$ cat src/rtl/mem_port_arbiter.sv
// Arbitrates one single-ported memory between the instruction-fetch and data
// requesters, running one IDLE -> ACCESS -> RESP transaction at a time with a timeout watchdog.
module mem_port_arbiter #(
    parameter int ADDR_W  = 32,
    parameter int DATA_W  = 32,
    parameter int TIMEOUT = 255,
    parameter bit RR_EN   = 1'b1
) (
    input  logic              clk,
    input  logic              reset,
    input  logic              if_req,
    input  logic [ADDR_W-1:0] if_addr,
    output logic              if_gnt,
    output logic [DATA_W-1:0] if_rdata,
    output logic              if_done,
    input  logic              d_req,
    input  logic [ADDR_W-1:0] d_addr,
    input  logic [DATA_W-1:0] d_wdata,
    input  logic              d_rd_wr,
    output logic              d_gnt,
    output logic [DATA_W-1:0] d_rdata,
    output logic              d_done,
    output logic              mem_req,
    output logic [ADDR_W-1:0] mem_addr,
    output logic [DATA_W-1:0] mem_wdata,
    output logic              mem_rd_wr,
    input  logic [DATA_W-1:0] mem_rdata,
    input  logic              mem_ready,
    output logic              err_timeout
);
    localparam int CNT_W = $clog2(TIMEOUT);
    localparam logic [CNT_W-1:0] CNT_LAST = CNT_W'(TIMEOUT - 1);

    typedef enum logic [1:0] {IDLE, ACCESS, RESP} state_e;

    state_e            state_q, state_d;
    logic [CNT_W-1:0]  cnt_q, cnt_d;
    logic              last_data_q, last_data_d;
    logic              if_gnt_q, if_gnt_d, d_gnt_q, d_gnt_d;
    logic              if_done_q, if_done_d, d_done_q, d_done_d;
    logic              mem_req_q, mem_req_d, mem_rd_wr_q, mem_rd_wr_d;
    logic              err_timeout_q, err_timeout_d;
    logic [ADDR_W-1:0] mem_addr_q, mem_addr_d;
    logic [DATA_W-1:0] mem_wdata_q, mem_wdata_d;
    logic [DATA_W-1:0] if_rdata_q, if_rdata_d, d_rdata_q, d_rdata_d;
    logic              any_req, pick_data, timeout_hit;

    // last_data_q doubles as the current owner once a grant has been made.
    assign any_req     = if_req | d_req;
    assign pick_data   = d_req & ~(if_req & RR_EN & last_data_q);
    assign timeout_hit = (cnt_q == CNT_LAST);

    always_ff @(posedge clk or posedge reset) begin
        if (reset) state_q <= IDLE;
        else       state_q <= state_d;
    end

    always_comb begin
        state_d = state_q;
        case (state_q)
            IDLE:    if (any_req) state_d = ACCESS;
            ACCESS:  if (mem_ready || timeout_hit) state_d = RESP;
            RESP:    state_d = IDLE;
            default: state_d = IDLE;
        endcase
    end

    always_comb begin
        cnt_d         = cnt_q;
        last_data_d   = last_data_q;
        if_gnt_d      = if_gnt_q;
        d_gnt_d       = d_gnt_q;
        if_done_d     = if_done_q;
        d_done_d      = d_done_q;
        mem_req_d     = mem_req_q;
        mem_rd_wr_d   = mem_rd_wr_q;
        err_timeout_d = err_timeout_q;
        mem_addr_d    = mem_addr_q;
        mem_wdata_d   = mem_wdata_q;
        if_rdata_d    = if_rdata_q;
        d_rdata_d     = d_rdata_q;
        case (state_q)
            IDLE: begin
                if (any_req) begin
                    mem_req_d   = 1'b1;
                    if_gnt_d    = ~pick_data;
                    d_gnt_d     = pick_data;
                    cnt_d       = '0;
                    last_data_d = pick_data;
                    if (pick_data) begin
                        mem_addr_d  = d_addr;
                        mem_wdata_d = d_wdata;
                        mem_rd_wr_d = d_rd_wr;
                    end else begin
                        mem_addr_d  = if_addr;
                        mem_rd_wr_d = 1'b1;
                    end
                end
            end
            ACCESS: begin
                // A ready on the final watchdog cycle still completes normally.
                if (mem_ready) begin
                    mem_req_d = 1'b0;
                    if (last_data_q) begin
                        d_done_d = 1'b1;
                        if (mem_rd_wr_q) d_rdata_d = mem_rdata;
                    end else begin
                        if_done_d  = 1'b1;
                        if_rdata_d = mem_rdata;
                    end
                end else if (timeout_hit) begin
                    mem_req_d     = 1'b0;
                    err_timeout_d = 1'b1;
                    if (last_data_q) begin
                        d_done_d  = 1'b1;
                        d_rdata_d = '0;
                    end else begin
                        if_done_d  = 1'b1;
                        if_rdata_d = '0;
                    end
                end else begin
                    cnt_d = cnt_q + CNT_W'(1);
                end
            end
            RESP: begin
                if_gnt_d  = 1'b0;
                d_gnt_d   = 1'b0;
                if_done_d = 1'b0;
                d_done_d  = 1'b0;
            end
            default: ;
        endcase
    end

    always_ff @(posedge clk or posedge reset) begin
        if (reset) begin
            cnt_q         <= '0;
            last_data_q   <= 1'b1;
            if_gnt_q      <= 1'b0;
            d_gnt_q       <= 1'b0;
            if_done_q     <= 1'b0;
            d_done_q      <= 1'b0;
            mem_req_q     <= 1'b0;
            mem_rd_wr_q   <= 1'b1;
            err_timeout_q <= 1'b0;
            mem_addr_q    <= '0;
            mem_wdata_q   <= '0;
            if_rdata_q    <= '0;
            d_rdata_q     <= '0;
        end else begin
            cnt_q         <= cnt_d;
            last_data_q   <= last_data_d;
            if_gnt_q      <= if_gnt_d;
            d_gnt_q       <= d_gnt_d;
            if_done_q     <= if_done_d;
            d_done_q      <= d_done_d;
            mem_req_q     <= mem_req_d;
            mem_rd_wr_q   <= mem_rd_wr_d;
            err_timeout_q <= err_timeout_d;
            mem_addr_q    <= mem_addr_d;
            mem_wdata_q   <= mem_wdata_d;
            if_rdata_q    <= if_rdata_d;
            d_rdata_q     <= d_rdata_d;
        end
    end

    assign if_gnt      = if_gnt_q;
    assign d_gnt       = d_gnt_q;
    assign if_done     = if_done_q;
    assign d_done      = d_done_q;
    assign mem_req     = mem_req_q;
    assign mem_rd_wr   = mem_rd_wr_q;
    assign err_timeout = err_timeout_q;
    assign mem_addr    = mem_addr_q;
    assign mem_wdata   = mem_wdata_q;
    assign if_rdata    = if_rdata_q;
    assign d_rdata     = d_rdata_q;
endmodule
$ cat config.mk
export PLATFORM = asap7
export DESIGN_NAME = mem_port_arbiter
export DESIGN_NICKNAME = d
export VERILOG_FILES = /design/src/rtl/mem_port_arbiter.sv
export SDC_FILE = /design/constraint.sdc
export NUM_CORES = 1
export LEC_CHECK = 0
export ABC_AREA = 1
export BUFFER_PORTS_ARGS = -buffer_cell BUFx2_ASAP7_75t_R
export CORE_ASPECT_RATIO = 0.5
export CORE_MARGIN = 1
export CORE_UTILIZATION = 58
export CORNER = BC
export DETAILED_ROUTE_END_ITERATION = 8
export PLACE_DENSITY = 0.95
export SYNTH_ARGS = -nofsm -noshare
export SYNTH_HDL_FRONTEND = slang
export SYNTH_SLANG_ARGS = --single-unit
$ cat constraint.sdc
# times in ps, capacitances in fF
create_clock -name clk -period 1040 [get_ports clk]
set_input_delay 52 -clock clk [delete_from_list [all_inputs] [get_ports clk]]
set_output_delay 52 -clock clk [all_outputs]
set_load 2 [all_outputs]
Yosys cells after proc, flatten, opt, wreduce, memory -nomap -nowiden
Cells that the tools add are included.
- memories: 0
- memory bits (writable): 0
- output and inout bits: 135
- bits in registers: 146
- word-level logic and storage cells: 81
- input bits: 134
- bits in latches: 0
- memory bits (read-only): 0
- $add $sub $neg: 1
- muxes and demuxes: 34
- divide/modulo/power cells: 0
- $mul: 0
- order comparisons: 0
- bitwise gates (word level): 7
- equality and inequality tests: 9
- reductions and logical operators: 16
- shift operators: 0
- operators with widths (operator ; count):
    32-bit two-way mux ; 10
    8-bit two-way mux ; 3
    8-bit one-hot mux with 2 select lines ; 1
    1-bit two-way mux ; 12
    3-bit AND reduction ; 4
    1-bit one-hot mux with 2 select lines ; 5
    8-bit by 1-bit adder with 8-bit output (second input constant) ; 1
    8-bit equality test (second input constant) ; 1
    2-bit inequality test (second input constant) ; 4
    2-bit AND reduction ; 4
    4-bit AND reduction ; 2
    2-bit nonzero test ; 4
    2-bit two-way mux ; 2
    1-bit NOT ; 4
    2-bit one-hot mux with 2 select lines ; 1
    3-bit inequality test (second input constant) ; 1
    1-bit AND ; 2
    2-bit by 1-bit equality test with 1-bit output (second input constant) ; 1
    2-bit equality test (second input constant) ; 1
    2-bit logical NOT ; 1
    2-bit by 1-bit inequality test with 1-bit output (second input constant) ; 1
    1-bit logical OR ; 1
    1-bit OR ; 1

Logic depth before layout (Yosys ltp)
Gate-level depths: netlist of run 1.
- depth in word-level cells: 6
- depth in mapped cells: 8
- gate-level depth less buffers: 8

Worst setup path after synthesis of run 1
OpenSTA, ideal clock, no wires.
- path type: reg-to-reg
- start: register cnt_q[0]
- end: register d_rdata_q[0] (netlist: d_rdata[0])
- arrival: 182.6 ps
- library setup time: 14.8 ps
- setup slack: 842.6 ps
- path buffers: 1
- clock period less this slack: 197.4 ps
- cell stages (with the launch flop): 9
- required time: 1025.2 ps
- cell sequence: DFFASRHQNx1 -> INVx4 -> NOR2x2 -> NAND2x1 -> NOR2x1 -> AOI21x1 -> BUFx12f -> NOR3x2 -> NOR2x2
- cells in the longest elaborated chain, start to end: 3
- ends and longest elaborated chain (element ; line ; source):
    start, declared ; 37 ; logic [CNT_W-1:0] cnt_q, cnt_d;
    start signal, assigned ; 151 ; cnt_q <= cnt_d;
    8-bit equality test ; 51 ; assign timeout_hit = (cnt_q == CNT_LAST);
    2-bit nonzero test (no source line) ; - ;
    4-bit AND reduction (no source line) ; - ;
    end signal, assigned ; 163 ; d_rdata_q <= d_rdata_d;
    end, declared ; 45 ; logic [DATA_W-1:0] if_rdata_q, if_rdata_d, d_rdata_q, d_rdata_d;
Every way passes these cells.
A chain may end at the register's enable or synchronous reset.

Worst setup path in the final report of run 1
- start: register last_data_q
- end: register mem_addr_q[21] (netlist: mem_addr[21])
- cells in the longest elaborated chain, start to end: 4
- ends and longest elaborated chain (element ; line ; source):
    start, declared ; 38 ; logic last_data_q, last_data_d;
    start signal, assigned ; 152 ; last_data_q <= last_data_d;
    1-bit AND ; 50 ; assign pick_data = d_req & ~(if_req & RR_EN & last_data_q);
    1-bit NOT ; 50 ;
    1-bit AND ; 50 ;
    32-bit two-way mux ; 90 ; if (pick_data) begin
    end signal, assigned ; 160 ; mem_addr_q <= mem_addr_d;
    end, declared ; 43 ; logic [ADDR_W-1:0] mem_addr_q, mem_addr_d;
Every way passes these cells.

==> results of run 1 <==
cells in the mapped netlist (all sizes together):
master     count
XOR2           1
DFFASRHQN    146
TIEHI          1
AO22           1
AOI22         32
AND2          35
OA21           3
NAND2         24
AOI21         36
NOR3          33
OAI22          1
NOR2          48
OR4            1
OAI21         40
INV          189
OR2            1
AND3          67
AO21          74
BUF           48
OA22           1
power by group through the flow:
stage	logic [mW]	clock network [mW]	registers, mW
after floorplan	0.480	0	0.387
after global placement	0.596	0	0.396
after detailed placement	0.606	0	0.398
after CTS	0.625	0.219	0.394
after global routing	0.658	0.226	0.399
final	0.631	0.218	0.394
logic make-up after synthesis:
logic type,share of synthesized area
simple gates,0.230
xor+xnor,0.00137
flops,0.474
compound gates,0.178
buf+inv,0.116
other cells,0.000375
repair_timing:
item / 4_1_cts / 5_1_grt
setup buffers: 0 / 0
hold endpoints to repair: 24 / 8
hold buffers: 40 / 11
gates resized for setup: 0 / 0
stage by stage:
stage | worst slack [ps] | hold WS [ps] | total power [mW] | cells
floorplan | 607 | 38.1 | 0.868 | 927
global placement | 674 | 39.5 | 0.991 | 1224
detailed placement | 664 | 40.0 | 1.00 | 1224
CTS | 651 | 0.00746 | 1.24 | 1295
global route | 627 | -0.391 | 1.28 | 1306
finish | 630 | 1.48 | 1.24 | 1306
state kept, by name, indices dropped and copies added, names as in the netlist:
signal       flops
state_q          2
mem_addr        32
if_rdata        32
d_rdata         32
cnt_q            8
d_gnt            1
mem_rd_wr        1
if_gnt           1
mem_wdata       32
last_data_q      1
if_done          1
mem_req          1
d_done           1
err_timeout      1
layout make-up:
| cell class | count | area share |
|---|---|---|
| timing repair buffer | 324 | 0.159 |
| tie | 146 | 0.0428 |
| inverter | 189 | 0.0569 |
| multi-input combinational | 398 | 0.320 |
| tap | 72 | 0.0141 |
| clock inverter | 6 | 0.00322 |
| sequential | 146 | 0.371 |
| clock buffer | 25 | 0.0328 |
worst min-delay path by stage:
stage                          start           end  slack (ps)  cells past startpoint
after floorplan               d_done        d_done          38                      1
after global placement       if_done       if_done          39                      1
after detailed placement      d_done        d_done          40                      1
after CTS                 d_addr[24]  mem_addr[24]       0.007                      3
after global routing      d_addr[25]  mem_addr[25]        -0.4                      3
final                     d_addr[25]  mem_addr[25]           1                      3
routing by layer:
layer  track usage  up-vias  part of all wire
M4          0.0422      207              0.13
M5          0.0481        0             0.064
M2           0.257     4672              0.30
M7               0        -                 0
M1               -     3148                 -
M6               0        0                 0
M3           0.259      756              0.51
critical path: stages (launching register included):
cell	delay, ps
DFFASRHQNx1	119
OA21x2	75
NAND2x2	68
INVx4	45
AOI22x1	34
OAI21x1	12
BUFx2	17
==> reports/qor.yml, run 1 <==
drt_first_pass_iters: 4
die_h_um: 12.0
nFillCells: 839
crit_path_end: "mem_addr[21]"
cts.sinks: 146
yosys_warnings: 1
grt_max_degree: 87
cts_root_buf: "BUFx4"
drv_slew: 0
drtIter0Drc: 184
seqPwrFrac: 0.317
rsz0062_at_grt: "false"
grt_pass1_wl_mm: 4.25
switchingPower_mw: 0.505
yosysUniqueCellTypes: 31
p_sw_frac: 0.406
area_growth_pct: 27.9
ios: 269
io_buffer_count: 268
m2_length_um: 808
end_kind: "flip-flop"
cellPowerDensity_nw_per_um2: 8330
gp_congestion: 0.586
ant_nets: 0
clkTransAtPathRegs_ps: 11
final_cell_mix: "BUFx2 (320), INVx1 (183), DFFASRHQNx1 (146), TIEHIx1 (146), AO21x1 (74)"
vias: 8783
ir_drop_mv: 2.24
ff2ff_setup_slack_ps: 630
p_int_mw: 0.738
overflow: 0
synth_cells: 782
dp_hpwl_mm: 1.87
synth_area_leaders: "DFFASRHQNx1 (47%), NOR3x2 (7.5%), INVx1 (6.9%)"
clockBufferDepth: 2
wl_per_cell_um: 2.06
seq_area_um2: 55.3
skew_ps: 4.21
die-area_um2: 265
holdCritPathClass: "primary input to flip-flop"
total_leakage_power_nw: 66.7
num_rows: 36
start_util: 0.601
placed_cell_area_um2: 140
design.final.nets: 1356
wl_mm: 2.69
crit_type: "flip-flop to flip-flop"
yosysTopAreaCellShare: 0.474
drive_above_1_share: 0.381
clock_power_share: 0.175
netlist_area_um2: 117
wl_m4_um: 336
cts_made_buffers: 17
reg2regPathDepth: 6
grt_usage: 0.123
grt_pass1_vias: 8646
fmax_ghz: 2.44
status: "finished, final reports clean"
layout.cells.most_common: "BUFx2"
synth-seq-area-share: 0.474
ys_ff_latch: 146
cp_data_required_time_ps: 1097
multi_input_area_um2: 47.7
utilization: 0.768
cts_max_level: 4
r2r-start: "last_data_q"
clk_latency_ps: 62
setup.worst_path.start: "last_data_q"
drc: 0
worst_pin_slew_ps: 268
cp_max_fo: 36
min_period_ps: 410
avgSynthCellArea_um2: 0.149
vias_per_cell: 6.73
cts_tree: "done"
period_share: 0.394
core_area_um2: 194
fin_area_um2: 149
synth_area_leader_cell: "DFFASRHQNx1"
slew_headroom: 0.164
crit_path_start_kind: "flip-flop"
cap_violations: 0
cp.arrival_ps: 467
fin_tns_setup_ps: 0
dr_wl_m3_mm: 1.37
hold_viol_final: 0
timing.rr.end: "mem_addr[21]"
setup_viol: 0
num_antenna_cells: 0
die_x_um: 22.1
power_frac_comb: 0.508
(Power assumes the default switching activity.)
==> inputs of run 2 (changes only) <==
Settings changed: CORE_UTILIZATION 58 to 54, PLACE_DENSITY 0.95 to 0.94.
Clock period 1040 ps to 420 ps, I/O delays scaled along.
==> reports/qor.yml, run 2 (synthesized netlist as in run 1, its figures left out) <==
status: "finished with violations"  # was finished, final reports clean
violations: "hold timing"
p_sw_frac: 0.409  # was 0.406
end_kind: "flip-flop"  # unchanged
fin_cells: 1587  # was 1306
fmax_ghz: 2.71  # was 2.44 GHz
hold_viol_final: 1  # was 0
critPathTopFamily: "simple AND/OR/NAND/NOR gates"  # was compound AO/OA/AOI/OAI gates
die_h_um: 12.4  # was 12.0 µm
utilization: 0.798  # was 0.768
period_share: 0.877  # was 0.394
gp_congestion: 0.569  # was 0.586
multi_input_area_um2: 47.7  # unchanged
die-area_um2: 282  # was 265 µm²
ios: 269  # unchanged
nFillCells: 756  # was 839
drive_above_1_share: 0.494  # was 0.381
grt_max_degree: 76  # was 87
crit_chain: "NAND2x1 > NOR2x2 > NAND2x2 > INVx4 > AOI22x1 > BUFx2 > OAI21x1 > BUFx2"  # was OA21x2 > NAND2x2 > INVx4 > AOI22x1 > OAI21x1 > BUFx2
rsz0062_at_grt: "false"  # unchanged
switchingPower_mw: 1.35  # was 0.505 mW
drc: 0  # unchanged
die_x_um: 22.8  # was 22.1 µm
io_buffer_count: 268  # unchanged
crit_type: "flip-flop to flip-flop"  # unchanged
holdWs_ps: -5.57  # was 1.48 ps
holdCritPathClass: "primary input to async pin"  # was primary input to flip-flop
reg2regPathDepth: 8  # was 6
clkTransAtPathRegs_ps: 15  # was 11 ps
cp.arrival_ps: 426  # was 467 ps
final_cell_mix: "BUFx2 (593), INVx1 (183), DFFASRHQNx1 (146), TIEHIx1 (146), AO21x1 (74)"  # was BUFx2 (320), INVx1 (183), DFFASRHQNx1 (146), TIEHIx1 (146), AO21x1 (74)
start_util: 0.548  # was 0.601
pre_cts_ws_ps: 109  # was 664 ps
power_frac_comb: 0.532  # was 0.508
cp_common_cell: "BUFx2"
skew_ps: 5.14  # was 4.21 ps
path_buf_inv: 3  # was 2
placed_cell_area_um2: 140  # about the same
wl_per_cell_um: 2.33  # was 2.06 µm
setup_viol: 0  # unchanged
area_growth_pct: 45.5  # was 27.9%
num_rows: 38  # was 36
clk_latency_ps: 64  # was 62 ps
seqPwrFrac: 0.294  # was 0.317
cp_data_required_time_ps: 477  # was 1097 ps
clock_power_share: 0.174  # was 0.175
clockBufferDepth: 2  # unchanged
cellPowerDensity_nw_per_um2: 19400  # was 8330 nW/µm²
ff2ff_setup_slack_ps: 52  # was 630 ps
core_area_um2: 213  # was 194 µm²
ant_nets: 0  # unchanged
slew_headroom: 0.135  # was 0.164
fin_ws_ps: 51.5  # was 630 ps
timing.rr.end: "mem_addr[6]"  # was mem_addr[21]
wl_mm: 3.69  # was 2.69 mm
num_antenna_cells: 0  # unchanged
cpPeakStageDelay_ps: 78  # was 119 ps
grt_pass1_vias: 10025  # was 8646
cap_violations: 0  # unchanged
layout.cells.most_common: "BUFx2"  # unchanged
cts_setup_buffers: 0  # unchanged
crit_path_start_kind: "flip-flop"  # unchanged
overflow: 0  # unchanged
min_period_ps: 368  # was 410 ps
total_leakage_power_nw: 79.3  # was 66.7 nW
vias_per_cell: 6.88  # was 6.73
grt_pass1_wl_mm: 5.17  # was 4.25 mm
drv_slew: 0  # unchanged
r2r-start: "state_q[1]"  # was last_data_q
drt_first_pass_iters: 4  # unchanged
ir_drop_mv: 7.33  # was 2.24 mV
drtIter0Drc: 242  # was 184
dp_cells: 1231  # was 1224
fin_area_um2: 170  # was 149 µm²
grt_usage: 0.146  # was 0.123
seq_area_um2: 55.3  # unchanged
fin_tns_setup_ps: 0  # unchanged
cts_made_buffers: 17  # unchanged
cts_root_buf: "BUFx4"  # unchanged
worst_pin_slew_ps: 277  # was 268 ps
cts.sinks: 146  # unchanged
cts_max_level: 4  # unchanged
slowest_stage: "NAND2x2"  # was DFFASRHQNx1
vias: 10912  # was 8783
p_total_mw: 3.29  # was 1.24 mW
cts_tree: "done"  # unchanged
dp_hpwl_mm: 1.91  # was 1.87 mm
p_int_mw: 1.94  # was 0.738 mW
cp_max_fo: 40  # was 36
design.final.nets: 1632  # was 1356
==> run 2: changes by cell type in the layout (fill, tap and decap cells not counted) <==
cell | before | now
BUFx3 | 4 | 7
BUFx2 | 320 | 593
BUFx12 | 4 | 5
BUFx8 | 3 | 4
INVx4 | 5 | 4
==> run 2: how the worst max path moves through the flow <==
stage               start          end  slack [ps]  cells after the start
5_1_grt        state_q[1]  mem_addr[2]          41                      8
4_1_cts        state_q[1]  mem_addr[0]          83                      8
3_5_place_dp   state_q[1]  mem_addr[1]         109                      6
3_3_place_gp   state_q[1]  mem_addr[4]         109                      6
6_report       state_q[1]  mem_addr[6]          52                      8
2_1_floorplan       reset  last_data_q          18                      1
==> run 2: tightest hold or removal path: cells and delay by family <==
kind     cells  cell delay [ps]
buf+inv      4               66
==> run 2: area by class of cell <==
type / count / area share
inverters: 189 / 0.0500
clock inverters: 5 / 0.00232
tie cells: 146 / 0.0376
repair buffers: 600 / 0.259
well taps: 76 / 0.0131
multi-input cells: 398 / 0.281
clock buffers: 27 / 0.0313
flip-flops and latches: 146 / 0.326
==> run 2: metal layers <==
metal	vias to the layer above	wire [µm]	GRT usage
M5	0	253	0.0534
M6	0	0	0.000875
M1	3705	-	-
M7	-	0	0.000833
M4	269	454	0.0404
M3	1226	2020	0.337
M2	5712	968	0.279
==> run 2: power groups by stage <==
stage / combinational (mW) / sequential, mW / clock, mW
CTS: 1.67 / 0.957 / 0.567
finish: 1.75 / 0.967 / 0.573
floorplan: 1.19 / 0.959 / 0
global route: 1.81 / 0.975 / 0.588
detailed placement: 1.52 / 0.968 / 0
global placement: 1.50 / 0.962 / 0
==> run 2: timing repair <==
action / 4_1_cts / 5_1_grt
endpoints found under the setup margin: 0 / 0
endpoints found under the hold margin: 138 / 45
gates resized for setup: 0 / 0
hold buffers: 254 / 70
